[src/rtl/lz77_pkg.sv]
// Shared LZ77 constants and FSM state encoding (encoder and decoder).
package lz77_pkg;
   localparam int          WSEARCH = 9;
   localparam int          WCHAR   = 8;
   localparam int          WOFF    = 4;
   localparam int          WLEN    = 3;
   localparam logic [7:0]  END_SGN = 8'h24;

   typedef enum logic [1:0] {IDLE, COPY, LIT, DONE} state_t;
endpackage

[src/rtl/lz77_search_buf.sv]
// Sliding search buffer: sb[0] holds the newest char, oldest drops off the end.
module lz77_search_buf
   import lz77_pkg::*;
(
   input  logic             clk,
   input  logic             reset,
   input  logic             shift_en,
   input  logic [WCHAR-1:0] din,
   input  logic [WOFF-1:0]  rd_idx,
   output logic [WCHAR-1:0] rd_data
);
   logic [WCHAR-1:0] sb [WSEARCH];

   always_ff @(posedge clk) begin
      if (reset) begin
         for (int i = 0; i < WSEARCH; i++) sb[i] <= '0;
      end else if (shift_en) begin
         sb[0] <= din;
         for (int i = 1; i < WSEARCH; i++) sb[i] <= sb[i-1];
      end
   end

   // Indices beyond the window read as zero rather than wrapping.
   always_comb begin
      rd_data = '0;
      for (int i = 0; i < WSEARCH; i++)
         if (rd_idx == WOFF'(i)) rd_data = sb[i];
   end
endmodule

[src/rtl/lz77_decoder_stream.sv]
// LZ77 token decoder: expands (offset, match_len, char) tokens into one byte per cycle.
module lz77_decoder_stream
   import lz77_pkg::*;
(
   input  logic             clk,
   input  logic             reset,
   input  logic             in_valid,
   output logic             in_ready,
   input  logic [WOFF-1:0]  offset,
   input  logic [WLEN-1:0]  match_len,
   input  logic [WCHAR-1:0] chardata,
   output logic             out_valid,
   output logic [WCHAR-1:0] char_nxt,
   output logic             encode,
   output logic             finish,
   output logic             err_offset
);
   state_t           state, state_nxt;
   logic [WOFF-1:0]  off_q;
   logic [WLEN-1:0]  len_q, cnt;
   logic [WCHAR-1:0] chardata_q, rd_data, emit_char;
   logic             emit, load;

   assign encode = 1'b0;

   lz77_search_buf u_sb (
      .clk      (clk),
      .reset    (reset),
      .shift_en (emit),
      .din      (emit_char),
      .rd_idx   (off_q),
      .rd_data  (rd_data)
   );

   always_comb begin
      state_nxt = state;
      in_ready  = 1'b0;
      load      = 1'b0;
      emit      = 1'b0;
      emit_char = chardata_q;
      case (state)
         IDLE: begin
            in_ready = 1'b1;
            if (in_valid) begin
               load      = 1'b1;
               state_nxt = (match_len != '0) ? COPY : LIT;
            end
         end
         COPY: begin
            // Offset stays fixed, so overlapping copies replay the pattern.
            emit      = 1'b1;
            emit_char = rd_data;
            if (cnt == len_q - 3'd1) state_nxt = LIT;
         end
         LIT: begin
            emit = 1'b1;
            if (chardata_q == END_SGN) begin
               state_nxt = DONE;
            end else begin
               in_ready = 1'b1;
               if (in_valid) begin
                  load      = 1'b1;
                  state_nxt = (match_len != '0) ? COPY : LIT;
               end else begin
                  state_nxt = IDLE;
               end
            end
         end
         default: ;
      endcase
   end

   always_ff @(posedge clk) begin
      if (reset) begin
         state      <= IDLE;
         off_q      <= '0;
         len_q      <= '0;
         chardata_q <= '0;
         cnt        <= '0;
         out_valid  <= 1'b0;
         char_nxt   <= '0;
         finish     <= 1'b0;
         err_offset <= 1'b0;
      end else begin
         state     <= state_nxt;
         out_valid <= emit;
         finish    <= (state == DONE);
         if (emit) char_nxt <= emit_char;
         if (load) begin
            off_q      <= offset;
            len_q      <= match_len;
            chardata_q <= chardata;
            cnt        <= '0;
            if (offset >= WOFF'(WSEARCH)) err_offset <= 1'b1;
         end else if (state == COPY) begin
            cnt <= cnt + 3'd1;
         end
      end
   end
endmodule

[config.mk]
export PLATFORM = asap7
export DESIGN_NAME = lz77_decoder_stream
export DESIGN_NICKNAME = d
export VERILOG_FILES = /design/src/rtl/lz77_pkg.sv /design/src/rtl/lz77_search_buf.sv /design/src/rtl/lz77_decoder_stream.sv
export SDC_FILE = /design/constraint.sdc
export NUM_CORES = 1
export LEC_CHECK = 0
export ABC_AREA = 0
export BUFFER_PORTS_ARGS = -buffer_cell BUFx2_ASAP7_75t_R
export CAP_MARGIN = 20
export CORE_UTILIZATION = 55
export CORNER = TC
export CTS_BUF_LIST = BUFx16f_ASAP7_75t_R
export DETAILED_ROUTE_END_ITERATION = 10
export MAX_ROUTING_LAYER = M5
export PLACE_DENSITY = 0.84
export REMOVE_ABC_BUFFERS = 1
export SLEW_MARGIN = 0
export SYNTH_ARGS = -nofsm -noshare
export SYNTH_HDL_FRONTEND = slang
export SYNTH_SLANG_ARGS = --single-unit
[constraint.sdc]
# times in ps, capacitances in fF
create_clock -name clk -period 300 [get_ports clk]
set_input_delay 0 -clock clk [delete_from_list [all_inputs] [get_ports clk]]
set_output_delay 0 -clock clk [all_outputs]
set_load 5 [all_outputs]
[asap7_excerpts/config.mk]
# Excerpt of asap7/config.mk
# A value set with ?= is a default, which the design's own settings replace.
export DONT_USE_CELLS          = *x1p*_ASAP7* *xp*_ASAP7*
export DONT_USE_CELLS          += SDF* ICG*
export PLACE_DENSITY ?= 0.60
export MIN_ROUTING_LAYER       ?= M2
export MIN_CLK_ROUTING_LAYER   ?= M4
export MAX_ROUTING_LAYER       ?= M7
[asap7_excerpts/tech.lef]
# Excerpt of asap7/lef/asap7_tech_1x_201209.lef
LAYER M2
  TYPE ROUTING ;
  DIRECTION HORIZONTAL ;
  WIDTH 0.018 ;
  PITCH 0.045 0.036 ;
END M2
LAYER M3
  TYPE ROUTING ;
  DIRECTION VERTICAL ;
  PITCH 0.036 ;
  WIDTH 0.018 ;
END M3
LAYER M4
  TYPE ROUTING ;
  DIRECTION HORIZONTAL ;
  PITCH 0.048 ;
  WIDTH 0.024 ;
END M4
LAYER M5
  TYPE ROUTING ;
  DIRECTION VERTICAL ;
  PITCH 0.048 ;
  WIDTH 0.024 ;
END M5
LAYER M6
  TYPE ROUTING ;
  DIRECTION HORIZONTAL ;
  PITCH 0.064 ;
  WIDTH 0.032 ;
END M6
LAYER M7
  TYPE ROUTING ;
  DIRECTION VERTICAL ;
  PITCH 0.064 ;
  WIDTH 0.032 ;
  TYPE ROUTING ;
  DIRECTION VERTICAL ;
END M7
# Excerpt of asap7/lef/asap7sc7p5t_28_R_1x_220121a.lef
SITE asap7sc7p5t
  CLASS CORE ;
  SIZE 0.054 BY 0.270 ;
END asap7sc7p5t
[asap7_excerpts/setRC.tcl]
# Excerpt of asap7/setRC.tcl
# kohm/um and fF/um, for estimates until the routed wires are extracted.
set_layer_rc -layer M2 -resistance 4.62311E-02 -capacitance 1.84542E-01
set_layer_rc -layer M3 -resistance 3.63251E-02 -capacitance 1.53955E-01
set_layer_rc -layer M4 -resistance 2.03083E-02 -capacitance 1.89434E-01
set_layer_rc -layer M5 -resistance 1.93005E-02 -capacitance 1.71593E-01
set_layer_rc -layer M6 -resistance 1.18619E-02 -capacitance 1.76146E-01
set_layer_rc -layer M7 -resistance 1.25311E-02 -capacitance 1.47030E-01
set_wire_rc -signal -resistance 3.23151E-02 -capacitance 1.73323E-01
set_wire_rc -clock -resistance 5.13971E-02 -capacitance 1.44549E-01
[asap7_excerpts/cells.lib]
/* An excerpt, not the whole library; the values are those that the flow read. Cells: for some kinds
   of gate, the type with the most total area after synthesis of run 1. It also covers part of the
   worst setup path after layout of run 1. Some of that path's arcs have their delay table, with
   only the index points near the path's slews and loads. All files have the units and conditions of
   the first. Everything else is left out. */
/* asap7/lib/NLDM/asap7sc7p5t_AO_RVT_TT_nldm_211120.lib.gz */
library (asap7sc7p5t_AO_RVT_TT_nldm_211120) {
  delay_model : table_lookup;
  capacitive_load_unit (1,ff);
  leakage_power_unit : "1pW";
  time_unit : "1ps";
  voltage_unit : "1V";
  input_threshold_pct_fall : 50;
  input_threshold_pct_rise : 50;
  nom_temperature : 25;
  nom_voltage : 0.7;
  output_threshold_pct_fall : 50;
  output_threshold_pct_rise : 50;
  slew_lower_threshold_pct_fall : 10;
  slew_lower_threshold_pct_rise : 10;
  slew_upper_threshold_pct_fall : 90;
  slew_upper_threshold_pct_rise : 90;
  operating_conditions (PVT_0P7V_25C) {
    process : 1;
    temperature : 25;
    voltage : 0.7;
  }
  lu_table_template (delay_template_7x7_x1) {
    variable_1 : input_net_transition;
    variable_2 : total_output_net_capacitance;
  }
  cell (AO21x1_ASAP7_75t_R) {
    area : 0.08748;
    leakage_power () {
      value : 121.333;
    }
    pin (Y) {
      direction : output;
      function : "(A1 * A2) + (B)";
      max_capacitance : 46.08;
    }
    pin (A1) {
      direction : input;
      capacitance : 0.556025;
    }
    pin (A2) {
      direction : input;
      capacitance : 0.57002;
    }
    pin (B) {
      direction : input;
      capacitance : 0.570737;
    }
  }
  cell (AO21x2_ASAP7_75t_R) {
    area : 0.10206;
    pin (Y) {
      direction : output;
      function : "(A1 * A2) + (B)";
      max_capacitance : 92.16;
      timing () {
        related_pin : "A2";
        timing_sense : positive_unate;
        timing_type : combinational;
        cell_rise (delay_template_7x7_x1) {
          index_1 ("10, 20, 40");
          index_2 ("5.76, 11.52, 23.04");
          values ( \
            "31.8689, 43.641, 66.5521", \
            "34.9262, 46.6933, 69.65", \
            "40.3208, 52.0807, 75.034" \
          );
        }
      }
    }
    pin (A1) {
      direction : input;
      capacitance : 0.556339;
    }
    pin (A2) {
      direction : input;
      capacitance : 0.5718;
    }
    pin (B) {
      direction : input;
      capacitance : 0.572446;
    }
  }
}
/* asap7/lib/NLDM/asap7sc7p5t_INVBUF_RVT_TT_nldm_220122.lib.gz */
library (asap7sc7p5t_INVBUF_RVT_TT_nldm_211120) {
  lu_table_template (delay_template_7x7_x1) {
    variable_1 : input_net_transition;
    variable_2 : total_output_net_capacitance;
  }
  cell (BUFx2_ASAP7_75t_R) {
    area : 0.0729;
    pin (Y) {
      direction : output;
      function : "A";
      max_capacitance : 92.16;
      timing () {
        related_pin : "A";
        timing_sense : positive_unate;
        timing_type : combinational;
        cell_fall (delay_template_7x7_x1) {
          index_1 ("10, 20");
          index_2 ("1.44, 2.88");
          values ( \
            "20.1543, 23.2247", \
            "23.8343, 26.8191" \
          );
        }
      }
    }
    pin (A) {
      direction : input;
      capacitance : 0.534279;
    }
  }
  cell (INVx1_ASAP7_75t_R) {
    area : 0.04374;
    leakage_power () {
      value : 51.1588;
    }
    pin (Y) {
      direction : output;
      function : "!A";
      max_capacitance : 46.08;
    }
    pin (A) {
      direction : input;
      capacitance : 0.619928;
    }
  }
}
/* asap7/lib/NLDM/asap7sc7p5t_OA_RVT_TT_nldm_211120.lib.gz */
library (asap7sc7p5t_OA_RVT_TT_nldm_211120) {
  cell (OAI22x1_ASAP7_75t_R) {
    area : 0.1458;
    leakage_power () {
      value : 175.944;
    }
    pin (Y) {
      direction : output;
      function : "(!A1 * !A2) + (!B1 * !B2)";
      max_capacitance : 46.08;
    }
    pin (A1) {
      direction : input;
      capacitance : 1.07027;
    }
    pin (A2) {
      direction : input;
      capacitance : 1.2082;
    }
    pin (B1) {
      direction : input;
      capacitance : 0.978748;
    }
    pin (B2) {
      direction : input;
      capacitance : 1.12179;
    }
  }
}
/* asap7/lib/NLDM/asap7sc7p5t_SEQ_RVT_TT_nldm_220123.lib */
library (asap7sc7p5t_SEQ_RVT_TT_nldm_220123) {
  lu_table_template (delay_template_7x7) {
    variable_1 : input_net_transition;
    variable_2 : total_output_net_capacitance;
  }
  cell (DFFHQNx1_ASAP7_75t_R) {
    area : 0.2916;
    leakage_power () {
      value : 229.737;
    }
    pin (QN) {
      direction : output;
      function : "IQN";
      max_capacitance : 46.08;
      timing () {
        related_pin : "CLK";
        timing_sense : non_unate;
        timing_type : rising_edge;
        cell_rise (delay_template_7x7) {
          index_1 ("5, 10, 20");
          index_2 ("1.44, 2.88, 5.76");
          values ( \
            "51.7585, 59.6949, 73.0025", \
            "53.4897, 61.4278, 74.7336", \
            "56.7494, 64.6866, 77.9935" \
          );
        }
      }
    }
    pin (CLK) {
      direction : input;
      capacitance : 0.474736;
    }
    pin (D) {
      direction : input;
      capacitance : 0.558822;
    }
    ff (IQN,IQNN) {
      clocked_on : "CLK";
      next_state : "!D";
    }
  }
}
/* asap7/lib/NLDM/asap7sc7p5t_SIMPLE_RVT_TT_nldm_211120.lib.gz */
library (asap7sc7p5t_SIMPLE_RVT_TT_nldm_211120) {
  lu_table_template (delay_template_7x7_x1) {
    variable_1 : input_net_transition;
    variable_2 : total_output_net_capacitance;
  }
  cell (AND4x1_ASAP7_75t_R) {
    area : 0.10206;
    pin (Y) {
      direction : output;
      function : "(A * B * C * D)";
      max_capacitance : 46.08;
      timing () {
        related_pin : "A";
        timing_sense : positive_unate;
        timing_type : combinational;
        cell_rise (delay_template_7x7_x1) {
          index_1 ("10, 20, 40");
          index_2 ("0.72, 1.44");
          values ( \
            "27.5484, 31.7214", \
            "30.1695, 34.3027", \
            "35.3455, 39.5415" \
          );
        }
      }
    }
    pin (A) {
      direction : input;
      capacitance : 0.59462;
    }
    pin (B) {
      direction : input;
      capacitance : 0.552521;
    }
    pin (C) {
      direction : input;
      capacitance : 0.549304;
    }
    pin (D) {
      direction : input;
      capacitance : 0.567779;
    }
  }
  cell (NAND2x1_ASAP7_75t_R) {
    area : 0.08748;
    leakage_power () {
      value : 91.2355;
    }
    pin (Y) {
      direction : output;
      function : "(!A) + (!B)";
      max_capacitance : 46.08;
    }
    pin (A) {
      direction : input;
      capacitance : 0.990183;
    }
    pin (B) {
      direction : input;
      capacitance : 0.990331;
    }
  }
  cell (NOR2x1_ASAP7_75t_R) {
    area : 0.08748;
    pin (Y) {
      direction : output;
      function : "(!A * !B)";
      max_capacitance : 46.08;
      timing () {
        related_pin : "B";
        timing_sense : negative_unate;
        timing_type : combinational;
        cell_fall (delay_template_7x7_x1) {
          index_1 ("5, 10, 20, 40");
          index_2 ("0.72, 1.44");
          values ( \
            "7.43746, 9.9339", \
            "9.06089, 11.5417", \
            "11.6821, 14.8341", \
            "15.2783, 19.5744" \
          );
        }
      }
    }
    pin (A) {
      direction : input;
      capacitance : 1.00136;
    }
    pin (B) {
      direction : input;
      capacitance : 1.01718;
    }
  }
}
# --- Use of the excerpt's cells after synthesis of run 1 ---
synth_cells_by_type:
  columns: ["cell", "count", "area_um2"]
  rows:
  - ["DFFHQNx1", 103, 30.035]
  - ["OAI22x1", 64, 9.331]
  - ["NAND2x1", 38, 3.324]
  - ["AO21x1", 19, 1.662]
  - ["INVx1", 36, 1.575]
  - ["BUFx2", 18, 1.312]
  - ["NOR2x1", 6, 0.525]
  - ["AND4x1", 1, 0.102]
  - ["AO21x2", 1, 0.102]
  - ["other types (28)", 154, 18.867]
  - ["total", 440, 66.835]

# --- Slew, load and delay along the final worst setup path of run 1 ---
# With extracted wires. A load is pins plus wire; the timer also models wire resistance, so a delay can differ from the table's value at that load.
layout_path_start:
  kind: "reg-to-reg"
  launch_clock_arrival_ps: 48.5
layout_arcs:
  columns: ["cell", "arc", "edge_in_out", "wire_delay_in_ps", "input_transition_ps", "output_load_fF", "cell_delay_ps", "t_out_ps"]
  rows:
  - ["DFFHQNx1", "CLK -> QN", "rise -> rise", 0.0, 12.2, 2.55, 60.2, 108.7]
  - ["AND4x1", "A -> Y", "rise -> rise", 0.1, 34.7, 1.16, 36.5, 145.3]
  - ["AND5x2", "E -> Y", "rise -> rise", 0.1, 18.7, 3.60, 47.5, 192.9]
  - ["AO21x2", "A2 -> Y", "rise -> rise", 0.3, 26.0, 7.89, 40.3, 233.5]
  - ["BUFx3", "A -> Y", "rise -> rise", 0.2, 41.8, 8.23, 35.1, 268.8]
  - ["OA21x2", "A1 -> Y", "rise -> rise", 1.8, 30.9, 1.16, 28.2, 298.7]
  - ["NOR2x1", "B -> Y", "rise -> fall", 0.1, 11.3, 0.61, 9.0, 307.8]
  - ["BUFx2", "A -> Y", "fall -> fall", 0.0, 11.6, 0.73, 19.2, 327.1]
layout_capture:
  t_arrival_ps: 327.2
  t_required_ps: 342.7
  slack_ps: 15.6

==> results of run 1 <==
placed cells by master (no fill, tap or decap), types with 4 or more instances in the layout:
master,Yosys,layout
AND2x2,7,7
OA22x2,16,16
OA211x2,23,23
OR2x2,13,13
DFFHQNx1,103,103
AND3x1,8,8
BUFx3,10,18
AOI21x1,4,4
BUFx16f,0,9
NOR2x1,6,6
AO31x2,7,7
BUFx6f,2,6
BUFx2,18,51
OAI22x1,64,64
OR4x1,10,10
OR3x1,9,9
OAI21x1,19,19
INVx1,36,38
NAND2x1,38,38
OA21x2,5,5
AO21x1,19,19
sequential cells by signal (all words and copies together), names as in the netlist:
signal and flops:
char_nxt 8, chardata_q 8, cnt 3, err_offset 1, finish 1, len_q 3
off_q 4, out_valid 1, state 2, u_sb.sb 72
worst max-delay path by stage:
| stage | end | slack, ps | start | depth (start not counted) |
|---|---|---|---|---|
| 2_1_floorplan | char_nxt[3] | -291 | state[1] | 4 |
| 3_3_place_gp | u_sb.sb[0][40] | 31 | state[1] | 4 |
| 3_5_place_dp | off_q[2] | 27 | chardata_q[6] | 6 |
| 4_1_cts | err_offset | 17 | chardata_q[6] | 7 |
| 5_1_grt | err_offset | 8 | chardata_q[6] | 7 |
| 6_report | err_offset | 16 | chardata_q[6] | 7 |
critical path, delay by kind of cell, from the launching register on:
kind / cells / cell delay [ps]
simple gates: 3 / 93
compound gates: 2 / 68
flops: 1 / 60
buf+inv: 2 / 54
through the flow:
step	total power, mW	std cells	TNS, ps
detailed placement	0.596	541	0
CTS	0.951	575	0
global route	0.970	577	0
global placement	0.594	541	0
floorplan	0.558	408	-19981
finish	0.950	577	0
power groups by stage:
stage / Clock, mW / Sequential, mW / Combinational (mW)
after floorplan: 0 / 0.460 / 0.0976
after global placement: 0 / 0.458 / 0.137
after detailed placement: 0 / 0.458 / 0.139
after CTS: 0.359 / 0.448 / 0.143
after global routing: 0.372 / 0.448 / 0.150
final: 0.359 / 0.447 / 0.144
cell families (layout without fill, tap and decap cells):
kind of cell              Yosys count  after routing
xor gates and xnor gates            5              5
buffers and inverters              68            125
AOI/OAI and AO/OA                 168            168
other                               1              1
DFF                               103            103
and+or+nand+nor                    95             95
metal layers:
layer,wire length [µm],vias to the layer above,GRT usage [%]
M5,32,0,3.19
M6,0,0,-
M7,0,-,-
M2,475,2435,20.3
M1,-,1698,-
M4,85,28,2.20
M3,620,207,18.7
layout make-up:
| class | count | area share (%) |
|---|---|---|
| repair buffers | 75 | 8.15 |
| flip-flops and latches | 103 | 39.7 |
| tie cells | 1 | 0.0578 |
| clock buffers | 9 | 3.82 |
| clock inverters | 5 | 0.347 |
| inverters | 36 | 2.08 |
| multi-input cells | 268 | 42.7 |
| well taps | 80 | 3.08 |
Yosys cell counts, types with 4 or more instances:
| master | instances |
|---|---|
| AO21x1 | 19 |
| NOR2x1 | 6 |
| OA21x2 | 5 |
| OR2x2 | 13 |
| OA211x2 | 23 |
| OAI22x1 | 64 |
| OR4x1 | 10 |
| OR3x1 | 9 |
| AO31x2 | 7 |
| BUFx3 | 10 |
| AND2x2 | 7 |
| NAND2x1 | 38 |
| DFFHQNx1 | 103 |
| OA22x2 | 16 |
| INVx1 | 36 |
| BUFx2 | 18 |
| OAI21x1 | 19 |
| AND3x1 | 8 |
| AOI21x1 | 4 |
==> results.toml, run 1 <==
[global_route]
grt_max_degree = 27
first_global_vias = 4070
grt_util_all_layers_pct = 11.9
grt-ovfl-total = 0
grt_pass1_wl_mm = 1.96

[setup_path]
cp_cell_sequence = "AND4x1 -> AND5x2 -> AO21x2 -> BUFx3 -> OA21x2 -> NOR2x1 -> BUFx2"
crit_path_top_delay_cell = "DFFHQNx1"
worst_ep_arrival_time_ps = 327
cp_data_required_time_ps = 343
worstSetupPathType = "reg2reg"
critical-path-max-stage-delay_ps = 60
endpoint_kind = "register"
crit-reg2reg-capture = "err_offset"
worst-r2r-setup-slack_ps = 16
critical_path.reg2reg.startpoint = "chardata_q[6]"
start_kind = "register"
critPathMaxFanout = 10
r2r.worst_path.cells = 7

[min_path]
min_delay_worst_endpoint = "off_q[0]"
worst_hold_path_type = "in2reg"
hold_start = "offset[0]"
worst_hold_path_stage_count = 3

[clock_network]
ctsResizeCount = 0
hold_buffers = 20
tritoncts.num_buffers = 9
insertion_delay_ps = 49
clk_transition_reported_paths_ps = 13
post-cts-setup-buffers = 0
tritoncts_clock_tree = "done"
tritoncts_num_sinks = 103
cts_root_buffer = "BUFx16f"
clk_path_buf_depth = 2
h_tree_lvls = 3

[sta]
transition_time_at_the_pin_with_the_least_slew_margin_ps = 141
finClkSkew_ps = 4.96
period_needed_ps = 284
max_freq_mhz = 3520
grt_setup_unrepaired = "no"
hold_ws_ps = 0.863
period_share_pct = 94.8
timing.final.hold_violations = 0
setup_ws_ps = 15.6
finalSetupViolations = 0
final_max_slew_viol_count = 0
slew_headroom_pct = 56.0

[pwr]
p_int_uw = 697
pwr-share-comb_pct = 15.2
p_leak_nw = 64.6
swShare_pct = 26.6
p_per_area_nw_per_um2 = 12600
power.clock.fraction_pct = 37.8
netsw_uw = 253
share_of_total_power_in_sequential_cells_pct = 47.1
vdd.ir_drop.worst_mv = 7.94

[detailed_routing]
drc = 0
vias_per_cell = 7.57
detail-route-antenna-nets = 0
route.detailed.wl_per_inst_um = 2.10
routed_wirelength_mm = 1.21
drtIter0Drc = 94
route.vias.total = 4368
drt_first_pass_iters = 3

[floorplanning]
ioPinCount = 31
die-width_um = 13.0
start_util_pct = 56.5
core_box_area_um2 = 118
design.die.area_um2 = 170
std_cell_rows = 40
die_h_um = 13.0

[synthesis]
synth_warnings = 1
synthDistinctLibCells = 37
seq_area_frac_synth_pct = 44.9
synth-seq-cells = 103
dominant_combinational_cell_family_by_area_after_synthesis = "compound AO/OA/AOI/OAI gates"
fraction_of_synthesized_cell_area_in_xor_and_xnor_cells_pct = 1.22
synthFlopType = "DFFHQNx1"
yosys.area_share.adder_pct = 0
compound_gate_fraction_of_synth_area_pct = 34.0
synth_area_per_cell_um2 = 0.152
synthesized_area_fraction_occupied_by_and_or_nand_nor_cells_pct = 13.1
post-synth-top-area-cell = "DFFHQNx1"
synthCells = 440
async_flop_share_pct = 0
synthTopCellsByArea = "DFFHQNx1 (45%), OAI22x1 (14%), NAND2x1 (5.0%), OA211x2 (4.0%), OA22x2 (3.5%)"
synth_top_area_share_pct = 44.9
mappedNetlistArea_um2 = 66.8

[final_layout]
net_count_reported_at_finish = 512
finalInstanceArea_um2 = 75.6
final-seq-area_um2 = 30.0
finish.utilization_pct = 63.9
post_route_cells_drive_above_1_share_pct = 33.6
antenna_cells = 0
multi_input_area_um2 = 32.3
n_fill_cell = 560
relative_area_change_from_synthesis_to_final_layout_pct = 13.2

[status]
status = "completed"

[place]
post-dp-hpwl_um = 861
portBuffers = 29
detailedPlace.worstSlack_ps = 27.4
gp_congestion = 0.592
instance_area_after_placement_um2 = 70.9

[job]
cap_violations = 0
Note: power is estimated with default switching activity, not from simulation.
==> run 2: changes to the inputs <==
==> constraint.sdc (replaced) <==
# times in ps, capacitances in fF
create_clock -name clk -period 330 [get_ports clk]
set_input_delay 0 -clock clk [delete_from_list [all_inputs] [get_ports clk]]
set_output_delay 0 -clock clk [all_outputs]
set_load 5 [all_outputs]
==> results.toml, run 2 (same netlist as run 1, synthesis figures left out) <==
[sta]
period_needed_ps = 295
timing.final.hold_violations = 0
finalSetupViolations = 0
final_max_slew_viol_count = 0
finClkSkew_ps = 4.27
grt_setup_unrepaired = "no"
setup-tns-final_ps = 0
slew_headroom_pct = 47.1
max_freq_mhz = 3400
period_share_pct = 89.3
transition_time_at_the_pin_with_the_least_slew_margin_ps = 169

[setup_path]
endpoint_kind = "register"
worst_ep_arrival_time_ps = 333
start_kind = "register"
critical_path.reg2reg.startpoint = "state[1]"
worstSetupPathType = "reg2reg"
cp_data_required_time_ps = 369
worst-r2r-setup-slack_ps = 35
crit-reg2reg-capture = "u_sb.sb[0][37]"
critPathMaxFanout = 20
critical-path-max-stage-delay_ps = 84
crit_path_top_delay_cell = "NAND2x1"
cp_cell_sequence = "XNOR2x1 -> NAND2x1 -> BUFx6f -> OAI22x1"
r2r.worst_path.cells = 4
crit_buf_inv = 1
critical-path-top-delay-family = "simple AND/OR/NAND/NOR gates"

[clock_network]
clk_path_buf_depth = 2
h_tree_lvls = 3
insertion_delay_ps = 49
tritoncts_clock_tree = "done"
tritoncts_num_sinks = 103
tritoncts.num_buffers = 9
hold_buffers = 24
cts_root_buffer = "BUFx16f"
post-cts-setup-buffers = 0
ctsResizeCount = 0
clk_transition_reported_paths_ps = 12

[pwr]
power.clock.fraction_pct = 38.1
netsw_uw = 230
design_power_total_uw = 864
pwr-share-comb_pct = 14.8
p_int_uw = 633
p_per_area_nw_per_um2 = 11500
p_leak_nw = 63.8
swShare_pct = 26.6
vdd.ir_drop.worst_mv = 6.38
share_of_total_power_in_sequential_cells_pct = 47.1

[final_layout]
max_ffs_per_register = 72
relative_area_change_from_synthesis_to_final_layout_pct = 12.7
reg.largest.list = "u_sb.sb x72, char_nxt x8, chardata_q x8"
post_route_cells_drive_above_1_share_pct = 33.5
layout.cells.most_common_list = "DFFHQNx1 (103), OAI22x1 (64), BUFx2 (55)"
antenna_cells = 0
max_flop_register = "u_sb.sb"
net_count_reported_at_finish = 509
layout.cells.most_common = "DFFHQNx1"

[floorplanning]
ioPinCount = 31
die_h_um = 13.0
die-width_um = 13.0
std_cell_rows = 40
design.die.area_um2 = 170
start_util_pct = 56.5
core_box_area_um2 = 118

[min_path]
min_delay_worst_endpoint = "chardata_q[0]"
worst_hold_path_type = "in2reg"
worst_hold_path_stage_count = 3
hold_start = "chardata[0]"

[status]
status = "completed"

[place]
post-dp-hpwl_um = 836
gp_congestion = 0.605
portBuffers = 29

[detailed_routing]
routed_wirelength_mm = 1.19
vias_per_cell = 7.49
detail-route-antenna-nets = 0
route.detailed.wl_per_inst_um = 2.06
route.vias.total = 4305
drtIter0Drc = 128
drt_first_pass_iters = 4
drc = 0

[global_route]
grt_max_degree = 25
grt_util_all_layers_pct = 11.8
first_global_vias = 4181
grt-ovfl-total = 0
grt_pass1_wl_mm = 1.98

[job]
cap_violations = 0
==> run 2: cell types whose count changed in the layout (fill, tap and decap cells not counted), sizes merged <==
cell and change:
BUF -3, INV +1
==> run 2: cell type report <==
type,count,area (µm²)
clock inverters,6,0.365
clock buffers,9,2.89
repair buffers,72,5.79
multi-input cells,268,32.3
fillers,561,43.0
inverters,36,1.57
flip-flops and latches,103,30.0
well taps,80,2.33
tie cells,1,0.0437
==> run 2: per-layer routing <==
layer	GRT usage (%)	up-vias	wire, µm
M1	-	1693	-
M2	21.3	2370	455
M3	18.2	213	601
M4	2.44	29	101
M5	2.22	0	26
M6	-	0	0
M7	-	-	0
==> run 2: power groups by stage <==
stage | Clock (mW) | Sequential [mW] | Combinational (mW)
after global routing | 0.342 | 0.407 | 0.134
after global placement | 0 | 0.416 | 0.121
final | 0.329 | 0.407 | 0.128
after CTS | 0.331 | 0.407 | 0.127
after floorplan | 0 | 0.418 | 0.0888
after detailed placement | 0 | 0.416 | 0.122
==> run 2: worst min-delay path, stage by stage <==
cell	delay (ps)
BUFx2	15
BUFx2	18
OA211x2	30
==> run 2: worst max path at each step <==
stage                         from        endpoint  depth (start not counted)
after floorplan           state[1]     char_nxt[3]                          4
after global placement    state[0]     char_nxt[7]                          5
after detailed placement  state[0]   u_sb.sb[0][7]                          5
after CTS                 state[1]  u_sb.sb[0][61]                          4
after global routing      state[0]   u_sb.sb[0][7]                          5
final                     state[1]  u_sb.sb[0][37]                          4
==> run 2: stage by stage <==
stage | instances | instance area [µm²] | hold WS, ps | setup slack, ps | util, %
finish | 575 | 75.3 | 2.67 | 35.4 | 63.6
global route | 575 | 75.3 | 2.04 | 24.1 | 63.6
CTS | 573 | 75.2 | 0.0219 | 40.4 | 63.5
detailed placement | 534 | 70.2 | 23.7 | 40.8 | 59.3
global placement | 534 | 70.2 | 22.8 | 46.9 | 59.3
floorplan | 408 | 64.0 | -3.13 | -261 | -
==> run 3: changes to the inputs <==
--- a/config.mk
+++ b/config.mk
@@ -5,7 +5,7 @@
 export SDC_FILE = /design/constraint.sdc
 export NUM_CORES = 1
 export LEC_CHECK = 0
-export ABC_AREA = 0
+export ABC_AREA = 1
 export BUFFER_PORTS_ARGS = -buffer_cell BUFx2_ASAP7_75t_R
 export CAP_MARGIN = 20
 export CORE_UTILIZATION = 55
==> results.toml, run 3 <==
[sta]
slew_headroom_pct = 64.4
hold_ws_ps = 7.99
finalSetupViolations = 0
max_freq_mhz = 3440
finClkSkew_ps = 4.15
setup-tns-final_ps = 0
final_max_slew_viol_count = 0
period_needed_ps = 291
period_share_pct = 88.1
transition_time_at_the_pin_with_the_least_slew_margin_ps = 114
timing.final.hold_violations = 0
grt_setup_unrepaired = "no"

[pwr]
p_per_area_nw_per_um2 = 15500
pwr-share-comb_pct = 37.2
swShare_pct = 39.6
p_leak_nw = 70.9
design_power_total_mw = 1.33
share_of_total_power_in_sequential_cells_pct = 37.9
p_int_uw = 806
vdd.ir_drop.worst_mv = 8.07
netsw_uw = 527
power.clock.fraction_pct = 24.9

[floorplanning]
ioPinCount = 31
design.die.area_um2 = 193
die-width_um = 13.9
die_h_um = 13.9
start_util_pct = 56.5
std_cell_rows = 43
core_box_area_um2 = 137

[setup_path]
worst_path_most_repeated_cell = "INVx2"
r2r.worst_path.cells = 7
worst_ep_arrival_time_ps = 326
critical-path-max-stage-delay_ps = 74
crit-reg2reg-capture = "u_sb.sb[0][38]"
cp_data_required_time_ps = 366
critPathMaxFanout = 40
start_kind = "register"
critical_path.reg2reg.startpoint = "state[0]"
cp_cell_sequence = "INVx2 -> NOR2x1 -> INVx2 -> NAND2x2 -> AND2x4 -> BUFx6f -> AO22x1"
endpoint_kind = "register"
crit_path_top_delay_cell = "DFFHQNx1"
worstSetupPathType = "reg2reg"
worst-r2r-setup-slack_ps = 39
timing.critical_path.from = "state[0]"

[synthesis]
seq_area_frac_synth_pct = 38.7
synthCells = 556
synth_commonest_cells = "DFFHQNx1 (103), INVx1 (98), AO22x2 (50)"
post-synth-top-area-cell = "DFFHQNx1"
synthFlopType = "DFFHQNx1"
post-synth-top-count-cell = "DFFHQNx1"
synth-seq-cells = 103
synthDistinctLibCells = 32
synth_area_per_cell_um2 = 0.140
synth_top_area_share_pct = 38.7
async_flop_share_pct = 0
synth_warnings = 1
synthTopCellsByArea = "DFFHQNx1 (39%), NOR3x1 (9.9%), AO22x2 (9.4%), INVx1 (5.5%), NAND2x1 (5.5%)"
mappedNetlistArea_um2 = 77.6

[clock_network]
post-cts-setup-buffers = 0
clk_path_buf_depth = 2
tritoncts.num_buffers = 9
clk_transition_reported_paths_ps = 12
insertion_delay_ps = 49
ctsResizeCount = 0
h_tree_lvls = 3
tritoncts_num_sinks = 103
tritoncts_clock_tree = "done"
cts_root_buffer = "BUFx16f"

[detailed_routing]
route.vias.total = 4621
drtIter0Drc = 65
detail-route-antenna-nets = 0
drt_first_pass_iters = 3
m3_wirelength_um = 619
drc = 0
route.m4.wl_um = 84
vias_per_cell = 6.58
routed_wirelength_mm = 1.23
route.detailed.wl_per_inst_um = 1.76
m2_routed_length_um = 496

[global_route]
grt_pass1_wl_mm = 2.04
grt_max_degree = 48
first_global_vias = 4418
grt-ovfl-total = 0
grt_util_all_layers_pct = 10.7

[place]
portBuffers = 29
post-dp-hpwl_um = 850
gp_congestion = 0.586
instance_area_after_placement_um2 = 80.4

[final_layout]
net_count_reported_at_finish = 629
max_ffs_per_register = 72
reg.largest.list = "u_sb.sb x72, char_nxt x8, chardata_q x8"
layout.cells.most_common = "DFFHQNx1"
n_fill_cell = 671
relative_area_change_from_synthesis_to_final_layout_pct = 10.8
post_route_cells_drive_above_1_share_pct = 28.9
finalInstanceArea_um2 = 86.0
layout.cells.most_common_list = "DFFHQNx1 (103), INVx1 (99), BUFx2 (61)"
max_flop_register = "u_sb.sb"
antenna_cells = 0
finish.utilization_pct = 62.6

[min_path]
min_delay_worst_endpoint = "err_offset"
worst_hold_path_type = "in2reg"
worst_hold_path_stage_count = 4
hold_start = "reset"

[status]
status = "completed"

[job]
cap_violations = 0
## run 3: cell types whose count changed in the layout (fill, tap and decap cells not counted), sizes merged, moves of 12 or more
cell,before,now
AO21,20,3
AO22,0,64
AOI21,4,26
INV,42,113
NAND2,38,56
NAND3,0,24
NOR2,6,39
NOR3,1,48
OA211,23,0
OA22,16,0
OAI22,64,1
OR2,13,1
## run 3: stage by stage
step                      cells  setup slack [ps]
after detailed placement    654              48.0
after global placement      654              51.2
after global routing        702              29.0
after floorplan             525             -14.0
final                       702              39.3
after CTS                   702              49.8
## run 3: routing by layer
metal,up-vias,part of all wire (%),global-route usage [%]
M7,-,0,-
M6,0,0,-
M5,0,2.7,2.10
M4,35,6.8,2.71
M3,164,50,16.6
M2,2503,40,18.4
M1,1919,-,-
## run 3: critical path: cells and delay by family, from the launching register on
family	cells	cell delay [ps]
buffers and inverters	3	72
AOI/OAI and AO/OA	1	29
and+or+nand+nor	3	86
DFF	1	74
## run 3: power by group through the flow
stage | combinational, mW | sequential [mW] | clock, mW
after global placement | 0.485 | 0.515 | 0
after CTS | 0.499 | 0.505 | 0.336
after global routing | 0.522 | 0.508 | 0.346
final | 0.496 | 0.505 | 0.332
after floorplan | 0.387 | 0.510 | 0
after detailed placement | 0.491 | 0.515 | 0
## run 3: how the worst max path moves through the flow
stage,end,slack [ps],cells past startpoint
detailed placement,u_sb.sb[0][45],48,7
finish,u_sb.sb[0][38],39,7
CTS,u_sb.sb[0][45],50,7
global placement,u_sb.sb[0][37],51,7
floorplan,cnt[0],-14,7
global route,u_sb.sb[0][38],29,7
## run 3: cell type report
cell class                 count  area, µm²  area share [%]
multi-input combinational    315       39.2            45.6
sequential                   103       30.0            34.9
inverter                     106       4.88            5.68
clock buffer                   9       2.89            3.36
tap                           86       2.51            2.92
clock inverter                 7      0.408           0.475
timing repair buffer          75       6.02            7.00
tie                            1     0.0437          0.0509
## run 3: timing repair
item | CTS | global route
endpoints found under the setup margin | 0 | 0
hold endpoints to repair | 19 | 0
hold buffers | 32 | 0
## run 3: cell families (layout without fill, tap and decap cells)
logic type,after synthesis,in the layout,synth area share [%]
simple gates,177,177,27.6
buf+inv,137,197,10.7
xor+xnor,4,4,0.826
flops,103,103,38.7
compound gates,134,134,22.1
other cells,1,1,0.0563
